===== config.mk =====
export PLATFORM = asap7
export DESIGN_NAME = pc_sequencer_flat
export DESIGN_NICKNAME = d
export VERILOG_FILES = /design/src/rtl/pc_sequencer_if.sv /design/src/rtl/pc_sequencer.sv /design/src/flat_wrapper.sv
export SDC_FILE = /design/constraint.sdc
export NUM_CORES = 1
export LEC_CHECK = 0
export BUFFER_PORTS_ARGS = -buffer_cell BUFx2_ASAP7_75t_R
export CELL_PAD_IN_SITES_DETAIL_PLACEMENT = 0
export CELL_PAD_IN_SITES_GLOBAL_PLACEMENT = 1
export CORE_ASPECT_RATIO = 0.8
export CORE_UTILIZATION = 40
export CORNER = BC
export DETAILED_ROUTE_END_ITERATION = 8
export GPL_ROUTABILITY_DRIVEN = 0
export PLACE_DENSITY_LB_ADDON = 0.1
export SETUP_SLACK_MARGIN = 10.0
export SLEW_MARGIN = 20
export SYNTH_ARGS = -nofsm -noshare
export SYNTH_HDL_FRONTEND = slang
export SYNTH_SLANG_ARGS = --single-unit

===== constraint.sdc =====
# times in ps, capacitances in fF
create_clock -name clk -period 390 [get_ports clk]
set_input_delay 19.5 -clock clk [delete_from_list [all_inputs] [get_ports clk]]
set_output_delay 19.5 -clock clk [all_outputs]
set_load 0.5 [all_outputs]

===== src/rtl/pc_sequencer_if.sv =====
// pc_sequencer_if
// Instruction-memory fetch handshake between the PC sequencer and the
// instruction memory.
//   imem_req  : sequencer requests a fetch (held until imem_ack)
//   imem_addr : fetch address, equal to the sequencer's pc
//   imem_ack  : memory has the instruction; only meaningful while imem_req=1
interface pc_sequencer_if;
    logic        imem_req;
    logic [31:0] imem_addr;
    logic        imem_ack;

    modport master (output imem_req, output imem_addr, input imem_ack);
    modport slave  (input imem_req, input imem_addr, output imem_ack);
endinterface


===== src/rtl/pc_sequencer.sv =====
// pc_sequencer
// Owns the architectural PC. Runs a FETCH (req/ack) then EXEC cycle per
// instruction, selects the next PC (pc+4, pc+ImmExt, or jalr target) and
// stops in a sticky trap on a misaligned target. Counts retired instructions.
//
// Ports:
//   clk, rst_n            clock (rising edge), async active-low reset
//   imem                  fetch handshake (master side)
//   instr_valid           high in every EXEC cycle
//   stall                 hold in EXEC
//   branch, cond_true     conditional branch and its outcome
//   jump, jalr            jal / jalr
//   ImmExt, rs1           sign-extended immediate, jalr base
//   pc, pc_plus4          current PC and pc+4 (combinational)
//   trap, trap_pc         sticky misaligned-target trap and offending PC
//   instret               retired-instruction counter
//
// state  | meaning
// -------+-------------------------------------------------------------
// IDLE   | one cycle after reset release
// FETCH  | imem_req high, wait for imem_ack
// EXEC   | instr_valid high; commit next pc unless stalled
// TRAP   | misaligned target seen; frozen until reset
module pc_sequencer #(
    parameter logic [31:0] RESET_PC = 32'h0000_0000
) (
    input  logic                  clk,
    input  logic                  rst_n,
    pc_sequencer_if.master        imem,
    output logic                  instr_valid,
    input  logic                  stall,
    input  logic                  branch,
    input  logic                  cond_true,
    input  logic                  jump,
    input  logic                  jalr,
    input  logic [31:0]           ImmExt,
    input  logic [31:0]           rs1,
    output logic [31:0]           pc,
    output logic [31:0]           pc_plus4,
    output logic                  trap,
    output logic [31:0]           trap_pc,
    output logic [31:0]           instret
);

    typedef enum logic [1:0] {
        S_IDLE  = 2'd0,
        S_FETCH = 2'd1,
        S_EXEC  = 2'd2,
        S_TRAP  = 2'd3
    } state_t;

    state_t      state, state_nxt;
    logic [31:0] pc_nxt;
    logic [31:0] instret_nxt;
    logic [31:0] trap_pc_nxt;
    logic        trap_nxt;
    logic [31:0] target;

    assign pc_plus4       = pc + 32'd4;
    assign imem.imem_addr = pc;
    // Decoded from state so both drop the instant reset is asserted.
    assign imem.imem_req  = (state == S_FETCH);
    assign instr_valid    = (state == S_EXEC);

    always_ff @(posedge clk or negedge rst_n) begin
        if (!rst_n) begin
            state   <= S_IDLE;
            pc      <= RESET_PC;
            instret <= 32'd0;
            trap    <= 1'b0;
            trap_pc <= 32'd0;
        end else begin
            state   <= state_nxt;
            pc      <= pc_nxt;
            instret <= instret_nxt;
            trap    <= trap_nxt;
            trap_pc <= trap_pc_nxt;
        end
    end

    always_comb begin
        state_nxt   = state;
        pc_nxt      = pc;
        instret_nxt = instret;
        trap_nxt    = trap;
        trap_pc_nxt = trap_pc;

        // Priority jalr > jump > taken branch > fall-through.
        target = pc_plus4;
        if (jalr) begin
            target = (rs1 + ImmExt) & 32'hFFFF_FFFE;
        end else if (jump || (branch && cond_true)) begin
            target = pc + ImmExt;
        end

        case (state)
            S_IDLE: begin
                state_nxt = S_FETCH;
            end
            S_FETCH: begin
                if (imem.imem_ack) begin
                    state_nxt = S_EXEC;
                end
            end
            S_EXEC: begin
                if (!stall) begin
                    if (target[1:0] != 2'b00) begin
                        state_nxt   = S_TRAP;
                        trap_nxt    = 1'b1;
                        trap_pc_nxt = pc;
                    end else begin
                        state_nxt   = S_FETCH;
                        pc_nxt      = target;
                        instret_nxt = instret + 32'd1;
                    end
                end
            end
            S_TRAP: begin
                state_nxt = S_TRAP;
            end
            default: begin
                state_nxt = S_IDLE;
            end
        endcase
    end

endmodule


===== src/flat_wrapper.sv =====
// flat-port wrapper written by rule: the top's interface ports become plain ports
module pc_sequencer_flat 
#(
    parameter logic [31:0] RESET_PC = 32'h0000_0000
)
  (clk, rst_n, instr_valid, stall, branch, cond_true, jump, jalr, ImmExt, rs1, pc, pc_plus4, trap, trap_pc, instret, imem_imem_req, imem_imem_addr, imem_imem_ack);
  pc_sequencer_if imem_i ();
  input  logic clk;
  input  logic rst_n;
  output logic instr_valid;
  input  logic stall;
  input  logic branch;
  input  logic cond_true;
  input  logic jump;
  input  logic jalr;
  input  logic [31:0] ImmExt;
  input  logic [31:0] rs1;
  output logic [31:0] pc;
  output logic [31:0] pc_plus4;
  output logic trap;
  output logic [31:0] trap_pc;
  output logic [31:0] instret;
  output wire logic [$bits(imem_i.imem_req)-1:0] imem_imem_req;
  output wire logic [$bits(imem_i.imem_addr)-1:0] imem_imem_addr;
  input wire logic [$bits(imem_i.imem_ack)-1:0] imem_imem_ack;
  assign imem_imem_req = imem_i.imem_req;
  assign imem_imem_addr = imem_i.imem_addr;
  assign imem_i.imem_ack = imem_imem_ack;
  pc_sequencer #(.RESET_PC(RESET_PC)) u_core (.clk(clk), .rst_n(rst_n), .imem(imem_i), .instr_valid(instr_valid), .stall(stall), .branch(branch), .cond_true(cond_true), .jump(jump), .jalr(jalr), .ImmExt(ImmExt), .rs1(rs1), .pc(pc), .pc_plus4(pc_plus4), .trap(trap), .trap_pc(trap_pc), .instret(instret));
endmodule

==> results.py, run 1 <==
metrics = {
    "outcome": {
        "run_status": "completed",
    },
    "synth": {
        "seq_area_frac_synth_pct": 25.28,
        "synth_top_area_share_pct": 25.28,
        "synth_seq_cells": 99,
        "syn_area_per_cell_sq_um": 0.1266,
        "ys_warn_count": 1,
        "yosysUniqueCellTypes": 40,
        "synth_top_area_cell": "DFFASRHQNx1",
        "ys_top_cells_by_area": "DFFASRHQNx1 (25%), XNOR2x2 (13%), AND2x2 (8.5%)",
        "synthesis.area_sq_um": 148.4,
        "synth_cells": 1172,
    },
    "global_routing": {
        "grt_pass1_wl_um": 6191,
        "first_global_vias": 10650,
        "grt_usage_pct": 11.06,
        "overflow": 0,
        "grt_start_max_net_pins": 85,
    },
    "power": {
        "ir_worst_vdd_mv": 3.657,
        "power_density_mw_per_mm2": 7763,
        "leakage_nw": 111.8,
    },
    "clock_tree": {
        "htree_levels": 3,
        "clk_pin_slew_ps": 15,
        "cts.sinks": 99,
        "insertion_delay_ps": 44,
        "cts_buffers": 9,
        "cts_buffer_depth": 2,
        "root_buffer": "BUFx8",
        "cts_tree": "done",
    },
    "worst_setup_path": {
        "critical_path_class": "flip-flop to flip-flop",
        "start_kind": "flip-flop",
        "required_ps": 421,
        "crit_fanout": 5,
        "path_cells": "INVx2 -> AND2x4 -> FAx1 -> INVx1 -> OR3x1 -> AO221x1 -> OR5x1 -> OR5x1 -> OR3x2 -> OR3x2 -> OR4x1 -> NOR2x1 -> XNOR2x2",
        "cp_slowest_cell": "DFFASRHQNx1",
        "max_stage_delay_ps": 46,
        "cp_data_arrival_time_ps": 405,
        "crit_path_end_kind": "flip-flop",
    },
    "hold_path": {
        "min-delay-path-class": "input pin to async pin",
    },
    "floorplanning": {
        "die_y_um": 19.23,
        "die_area_sq_um": 452.6,
        "die_w_um": 23.54,
        "initial_core_util_pct": 40.60,
        "coreArea_sq_um": 365.6,
        "io-pin-count": 235,
        "core.rowCount": 63,
    },
    "placement": {
        "dp.cells": 1560,
        "io_buffers": 234,
        "pre_cts_slack_ps": 14.92,
        "dp_hpwl_um": 3413,
    },
    "route": {
        "wl_m4_um": 424,
        "vias_per_cell": 7.696,
        "wl_um": 4260,
        "drc": 0,
        "wl_m3_um": 1764,
        "firstDrtPassIters": 4,
        "drt_iter0_drc": 325,
        "wl_m2_um": 1914,
        "drtAntennaViolNets": 0,
        "wl_per_cell_um": 2.673,
        "vias": 12270,
    },
    "sta": {
        "max-slew-margin-rel_pct": 25.85,
        "whs_ps": 7.435,
        "period_minus_slack_ps": 373.9,
        "tightestPinTransition_ps": 237.3,
        "finalCritPeriodShare_pct": 95.86,
        "fmax_mhz": 2675,
        "final-max-slew-violation-count": 0,
        "timing_hold_violations_final": 0,
        "grt_setup_unrepaired": "true",
        "fin_skew_ps": 3.224,
        "setup_violations": 0,
        "fin_ws_ps": 16.14,
    },
    "finish": {
        "syn_to_final_growth_pct": 16.36,
        "layout.nets": 1538,
        "diodes": 0,
        "fill_cells": 2018,
        "final_cells": 1594,
        "finish.utilization_pct": 47.24,
        "drive_above_1_share_pct": 53.41,
    },
    "flow_run": {
        "drv_cap": 0,
    },
}
-- cell type report --
cell class / count / area [sq um] / area share, %
Clock buffer: 11 / 1.983 / 1.148
Clock inverter: 4 / 0.3791 / 0.2195
Inverter: 113 / 4.957 / 2.870
Multi-Input combinational cell: 866 / 99.16 / 57.42
Sequential cell: 99 / 37.53 / 21.73
Tap cell: 126 / 3.674 / 2.127
Tie cell: 99 / 4.330 / 2.507
Timing Repair Buffer: 276 / 20.69 / 11.98
-- metal layers --
layer  vias to the layer above  GRT usage, %  share of wire, %
M1                        4439             -                 -
M2                        6874         29.62                45
M3                         793         19.01                41
M4                         159         2.960                10
M5                           2         2.910               3.7
M6                           0             0                 0
M7                           -             0                 0
-- what timing repair did --
| item | 4_1_cts | 5_1_grt |
|---|---|---|
| setup buffers | 3 | 9 |
| hold endpoints to repair | 17 | 0 |
| endpoints found under the setup margin | 2 | 5 |
| gates resized for setup | 1 | 0 |
| pin swaps | 1 | 8 |
| hold buffers | 7 | 0 |
-- cell usage in the layout, fill, tap and decap left out, types with 8 or more instances in the layout --
master       instances
BUFx8               10
MAJx2               51
OAI21x1             14
AO21x1              94
AO32x1              10
INVx1              112
NAND2x1             32
AOI22x1             10
AO221x1             19
AND2x2             144
NOR2x1              26
OR4x1               11
XNOR2x2            120
BUFx2              241
OR3x1               64
AOI21x1             14
XOR2x2              45
AOI211x1             8
OA211x2             25
AND3x1              30
TIEHIx1             99
DFFASRHQNx1         99
OR2x2               33
OA21x2              55
BUFx3               34
AO22x1              16
-- per-stage QoR --
stage / area [sq um] / power, mW / TNS, ps
after detailed placement: 168.8 / 1.051 / 0
after global placement: 168.8 / 1.052 / 0
final: 172.7 / 1.341 / 0
after CTS: 171.9 / 1.343 / 0
after global routing: 172.7 / 1.387 / 0
after floorplan: 152.8 / 0.9018 / -5.915
-- state kept, by name, indices dropped and copies added, names as in the netlist --
name	flops
u_core.imem.imem_addr	32
u_core.trap	1
u_core.state	2
u_core.instret	32
u_core.trap_pc	32
-- cells in the mapped netlist --
master,n
AND2x2,145
AND3x1,30
AND4x1,6
AND5x1,2
AO211x2,2
AO21x1,94
AO221x1,19
AO222x2,1
AO22x1,16
AO31x2,2
AO32x1,10
AOI211x1,8
AOI21x1,14
AOI221x1,4
AOI22x1,10
BUFx2,92
BUFx6f,1
DFFASRHQNx1,99
FAx1,2
INVx1,113
MAJx2,51
NAND2x1,32
NAND3x1,1
NOR2x1,26
NOR3x1,2
OA211x2,25
OA21x2,55
OA222x2,3
OA22x2,2
OA31x2,5
OAI21x1,14
OAI22x1,1
OR2x2,33
OR3x1,66
OR4x1,11
OR5x1,8
TIEHIx1,1
XNOR2x1,1
XNOR2x2,120
XOR2x2,45
-- path summary, 6_finish.rpt --
kind | from | endpoint | slack, ps | cells past startpoint
min in group clk | stall | u_core.state[0] | 11 | 4
hold reg to reg | u_core.trap | u_core.trap | 39 | 1
max in group asynchronous | rst_n | u_core.instret[10] | 303 | 4
hold / removal | rst_n | u_core.imem.imem_addr[5] | 7 | 4
setup / recovery | u_core.imem.imem_addr[0] | u_core.instret[31] | 16 | 13
setup reg to reg | u_core.imem.imem_addr[0] | u_core.instret[31] | 16 | 13
-- worst max-delay path: cells and delay by family, from the launching register on --
kind	cells	cell delay, ps
buffers and inverters	2	18
xor gates and xnor gates	1	22
adders and majority gates	1	29
and+or+nand+nor	8	217
AOI/OAI and AO/OA	1	27
DFF	1	46
-- cell families after synthesis --
group	Yosys count	synth area share, %
simple gates	362	21.85
flops	99	25.28
compound gates	285	22.16
fa+ha+maj	53	4.784
buf+inv	206	7.947
other cells	1	0.02947
xor+xnor	166	17.95
-- where the power goes --
part,internal [mW],switching (mW)
clock network,0.141,0.150
registers,0.326,0.0331
logic,0.378,0.313
total,0.845,0.496
No activity file was read; power rests on OpenSTA's default activity.
==> inputs of run 2 (changes only) <==
- CORE_UTILIZATION: 40 -> 39
==> run 2 against run 1 <==
Design area up 0.12%. Die area up 2.3%. Combinational power about the same. Final cell count about the same. Largest cell class unchanged. Register-to-register slack about the same. Critical endpoint unchanged. Count of clock-buffer cells in the layout unchanged.
==> results.py, run 2 (same netlist as run 1, synthesis figures left out) <==
metrics = {
    "outcome": {
        "run_status": "completed",
    },
    "worst_setup_path": {
        "critical_path_class": "flip-flop to flip-flop",
        "cp_data_arrival_time_ps": 403,
        "crit_fanout": 5,
        "start_kind": "flip-flop",
        "required_ps": 420,
        "r2r_start": "u_core.imem.imem_addr[0]",
        "path_cells": "INVx2 -> AND2x4 -> FAx1 -> INVx1 -> OR3x1 -> AO221x1 -> OR5x1 -> OR5x1 -> OR3x2 -> OR3x2 -> OR4x1 -> NOR2x1 -> XNOR2x2",
        "ff2ff_setup_slack_ps": 17,
        "critPathTopFamily": "simple AND/OR/NAND/NOR gates",
        "crit_path_end_kind": "flip-flop",
        "r2r_cells": 13,
        "max_stage_delay_ps": 46,
        "cp_num_buf_inv": 2,
        "cp_slowest_cell": "DFFASRHQNx1",
        "r2r_end": "u_core.instret[31]",
    },
    "sta": {
        "fin_ws_ps": 17.29,
        "fin_skew_ps": 3.925,
        "finalCritPeriodShare_pct": 95.57,
        "period_minus_slack_ps": 372.7,
        "setup_violations": 0,
        "final-max-slew-violation-count": 0,
        "grt_setup_unrepaired": "true",
        "timing_hold_violations_final": 0,
        "tightestPinTransition_ps": 173.1,
        "max-slew-margin-rel_pct": 45.89,
        "fmax_mhz": 2683,
    },
    "clock_tree": {
        "insertion_delay_ps": 44,
        "cts_buffer_depth": 2,
        "clk_pin_slew_ps": 16,
        "cts.sinks": 99,
        "root_buffer": "BUFx8",
        "htree_levels": 3,
        "cts_tree": "done",
        "cts_buffers": 9,
    },
    "route": {
        "drt_iter0_drc": 308,
        "wl_per_cell_um": 2.732,
        "firstDrtPassIters": 4,
        "wl_m3_um": 1842,
        "drc": 0,
        "wl_um": 4352,
        "wl_m2_um": 1927,
        "vias": 12260,
        "drtAntennaViolNets": 0,
        "vias_per_cell": 7.693,
        "wl_m4_um": 428,
    },
    "floorplanning": {
        "die_area_sq_um": 463.1,
        "core.rowCount": 64,
        "initial_core_util_pct": 39.47,
        "die_w_um": 23.81,
        "coreArea_sq_um": 376.0,
        "die_y_um": 19.45,
        "io-pin-count": 235,
    },
    "finish": {
        "fill_cells": 2146,
        "finish.utilization_pct": 45.98,
        "diodes": 0,
        "mostFrequentLayoutCells": "BUFx2 (240), AND2x2 (144), XNOR2x2 (120)",
        "syn_to_final_growth_pct": 16.49,
        "layout_commonest_cell": "BUFx2",
        "drive_above_1_share_pct": 53.31,
        "layout.nets": 1534,
        "post-route-cell-area_sq_um": 172.9,
    },
    "power": {
        "switchingPower_mw": 0.5029,
        "share_comb_of_total_power_pct": 51.9,
        "ir_worst_vdd_mv": 4.655,
        "p_clk_share_pct": 21.3,
        "power_switching_share_pct": 37.61,
        "power_density_mw_per_mm2": 7733,
        "leakage_nw": 111.6,
        "power.internal_mw": 0.8340,
        "power_frac_seq_pct": 26.8,
    },
    "global_routing": {
        "grt_usage_pct": 11.01,
        "grt_pass1_wl_um": 6310,
        "first_global_vias": 10830,
        "overflow": 0,
        "grt_start_max_net_pins": 62,
    },
    "placement": {
        "io_buffers": 234,
        "place_area_sq_um": 168.8,
        "dp_hpwl_um": 3472,
        "pre_cts_slack_ps": 7.495,
    },
    "hold_path": {
        "min-delay-path-class": "input pin to async pin",
    },
    "flow_run": {
        "drv_cap": 0,
    },
}
==> run 2: cell types whose count changed in the layout (fill, tap and decap cells not counted), sizes merged <==
cell / delta
BUF: -4
INV: -1
CKINVDC: +2
==> run 2: metal layers <==
metal / vias up / GRT usage [%] / part of all wire, %
M4: 162 / 2.535 / 9.8
M6: 0 / 0 / 0
M2: 6880 / 29.73 / 44
M5: 0 / 2.796 / 3.5
M7: - / 0 / 0
M1: 4431 / - / -
M3: 782 / 19.13 / 42
==> run 2: metrics by stage <==
stage	power, mW	hold slack, ps	instances	TNS, ps
finish	1.337	4.215	1593	0
global route	1.384	7.144	1593	0
CTS	1.342	6.418	1590	0
detailed placement	1.055	30.86	1562	0
global placement	1.055	30.49	1562	0
floorplan	0.9018	2.597	1270	-5.915
==> run 2: worst max path at each step <==
| stage | start | to | slack [ps] | cells past startpoint |
|---|---|---|---|---|
| after floorplan | u_core.imem.imem_addr[0] | u_core.instret[31] | -6 | 14 |
| after global placement | u_core.imem.imem_addr[0] | u_core.instret[31] | 13 | 13 |
| after detailed placement | u_core.imem.imem_addr[0] | u_core.instret[31] | 7 | 13 |
| after CTS | u_core.imem.imem_addr[0] | u_core.instret[31] | 15 | 13 |
| after global routing | u_core.imem.imem_addr[0] | u_core.instret[31] | 8 | 13 |
| final | u_core.imem.imem_addr[0] | u_core.instret[31] | 17 | 13 |
==> run 2: area by class of cell <==
type | instances | area (sq um) | area share, %
multi-input cells | 866 | 99.16 | 57.35
inverters | 113 | 4.957 | 2.867
clock buffers | 11 | 1.823 | 1.054
repair buffers | 272 | 20.43 | 11.81
tie cells | 99 | 4.330 | 2.504
clock inverters | 5 | 0.9477 | 0.5481
flip-flops and latches | 99 | 37.53 | 21.71
well taps | 128 | 3.732 | 2.159
==> run 2: power by group through the flow <==
stage	Sequential, mW	Combinational (mW)	Clock [mW]
2_1_floorplan	0.356	0.546	0
3_3_place_gp	0.365	0.689	0
3_5_place_dp	0.366	0.689	0
4_1_cts	0.358	0.695	0.290
5_1_grt	0.360	0.723	0.301
6_report	0.358	0.693	0.285
==> run 2: repair_timing <==
item,in CTS,in global routing
pin swaps,4,3
gates resized for setup,1,0
gates cloned,0,0
setup buffers,7,3
endpoints found under the setup margin,3,3
endpoints found under the hold margin,8,0
hold buffers,5,0
==> run 2: worst reg2reg max path, stage by stage, from the launching register on <==
cell and delay (ps):
DFFASRHQNx1 46, INVx2 10, AND2x4 15, FAx1 33
INVx1 8, OR3x1 24, AO221x1 28, OR5x1 32
OR5x1 38, OR3x2 31, OR3x2 28, OR4x1 34
NOR2x1 11, XNOR2x2 22
==> inputs of run 3 (changes only) <==
- clock period: 390 -> 370 ps (I/O delays scaled with it)
==> run 3 against run 2 <==
The flow now finishes with violations (hold timing). Hold slack got worse by 4.5 ps. First-iteration DRC count decreased by 24%. Non-clock buffer count increased by 14. Final cell count increased by 0.82%. Power increased by 3.7%. Critical endpoint unchanged. Sequential power increased by 5%. Flip-flop and latch count unchanged. Setup slack got worse by 2.2 ps.
==> results.py, run 3 (same netlist as run 1, synthesis figures left out) <==
metrics = {
    "outcome": {
        "run_status": "finished, violations left",
        "violations": "hold timing",
    },
    "worst_setup_path": {
        "path_cells": "INVx2 -> AND2x4 -> FAx1 -> INVx1 -> OR3x1 -> AO221x1 -> OR5x1 -> OR5x1 -> OR3x2 -> OR3x2 -> OR4x1 -> NOR2x1 -> XNOR2x2",
        "cp_num_buf_inv": 2,
        "r2r_start": "u_core.imem.imem_addr[0]",
        "max_stage_delay_ps": 46,
        "crit_path_end_kind": "flip-flop",
        "ff2ff_setup_slack_ps": 15,
        "required_ps": 400,
        "critPathTopFamily": "simple AND/OR/NAND/NOR gates",
        "cp_data_arrival_time_ps": 385,
        "r2r_end": "u_core.instret[31]",
        "start_kind": "flip-flop",
        "crit_fanout": 3,
        "r2r_cells": 13,
        "critical_path_class": "flip-flop to flip-flop",
        "crit_start": "u_core.imem.imem_addr[0]",
        "cp_slowest_cell": "DFFASRHQNx1",
    },
    "sta": {
        "max-slew-margin-rel_pct": 62.87,
        "fmax_mhz": 2818,
        "final.setup.tns_ps": 0,
        "setup_violations": 0,
        "period_minus_slack_ps": 354.9,
        "finalCritPeriodShare_pct": 95.91,
        "timing_hold_violations_final": 2,
        "tightestPinTransition_ps": 118.8,
        "whs_ps": -0.2617,
        "final-max-slew-violation-count": 0,
        "grt_setup_unrepaired": "true",
        "fin_skew_ps": 3.372,
    },
    "clock_tree": {
        "root_buffer": "BUFx8",
        "insertion_delay_ps": 44,
        "clk_pin_slew_ps": 15,
        "cts_buffer_depth": 2,
        "cts.sinks": 99,
        "htree_levels": 3,
        "cts_tree": "done",
        "cts_buffers": 9,
    },
    "power": {
        "leakage_nw": 112.8,
        "power_density_mw_per_mm2": 7994,
        "ir_worst_vdd_mv": 4.224,
        "total_power_mw": 1.386,
    },
    "route": {
        "wl_m4_um": 388,
        "wl_per_cell_um": 2.667,
        "drc": 0,
        "vias": 12310,
        "firstDrtPassIters": 4,
        "vias_per_cell": 7.664,
        "drt_iter0_drc": 233,
        "wl_m3_um": 1762,
        "drtAntennaViolNets": 0,
        "wl_m2_um": 1976,
        "wl_um": 4283,
    },
    "floorplanning": {
        "coreArea_sq_um": 376.0,
        "die_w_um": 23.81,
        "io-pin-count": 235,
        "core.rowCount": 64,
        "die_y_um": 19.45,
        "initial_core_util_pct": 39.47,
        "die_area_sq_um": 463.1,
    },
    "global_routing": {
        "grt_pass1_wl_um": 6211,
        "grt_usage_pct": 10.85,
        "overflow": 0,
        "first_global_vias": 10610,
        "grt_start_max_net_pins": 72,
    },
    "finish": {
        "layout_commonest_cell": "BUFx2",
        "fill_cells": 2078,
        "mostFrequentLayoutCells": "BUFx2 (239), AND2x2 (144), XNOR2x2 (120)",
        "diodes": 0,
        "syn_to_final_growth_pct": 16.85,
        "final_cells": 1606,
        "layout.nets": 1548,
        "post-route-cell-area_sq_um": 173.4,
        "drive_above_1_share_pct": 53.65,
    },
    "flow_run": {
        "drv_cap": 0,
    },
    "placement": {
        "io_buffers": 234,
        "dp.cells": 1578,
        "dp_hpwl_um": 3463,
        "place_area_sq_um": 170.3,
    },
    "hold_path": {
        "min-delay-path-class": "input pin to async pin",
    },
}
run 3: through the flow:
stage	util (%)	worst slack [ps]
finish	46.12	15.13
global route	46.12	3.803
CTS	46.02	8.892
detailed placement	45.28	8.365
global placement	45.28	11.88
floorplan	-	-25.91
run 3: what timing repair did:
item,in CTS,in global routing
endpoints found under the setup margin,5,8
gates resized for setup,0,2
cloned,0,0
pin swaps,8,7
setup buffers,4,4
hold buffers,5,0
hold endpoints to repair,30,0
run 3: how the worst max path moves through the flow:
| stage | slack [ps] | cells past startpoint | to |
|---|---|---|---|
| after floorplan | -26 | 14 | u_core.instret[31] |
| after global placement | 12 | 13 | u_core.instret[31] |
| after detailed placement | 8 | 13 | u_core.instret[31] |
| after CTS | 9 | 13 | u_core.instret[31] |
| after global routing | 4 | 13 | u_core.instret[31] |
| final | 15 | 13 | u_core.instret[31] |
run 3: final cells by class:
type                    count  area [sq um]  share of cell area, %
clock buffers              11         1.720                 0.9920
clock inverters             4        0.3353                 0.1934
inverters                 113         4.957                  2.858
multi-input cells         866         99.14                  57.17
flip-flops and latches     99         37.53                  21.64
well taps                 128         3.732                  2.152
tie cells                  99         4.330                  2.497
repair buffers            286         21.68                  12.50
run 3: report_power, final:
part	leakage [nW]	switching [mW]	internal, mW	total, mW
combinational	99.9	0.332	0.402	0.734
sequential	11.2	0.0321	0.343	0.375
clock	1.70	0.153	0.124	0.277
run 3: layer usage:
layer	share of wire, %	global-route usage [%]	vias up
M1	-	-	4458
M2	46	29.84	6914
M3	41	18.15	775
M4	9.1	2.687	161
M5	3.6	2.917	0
M6	0	0	0
M7	0	0	-
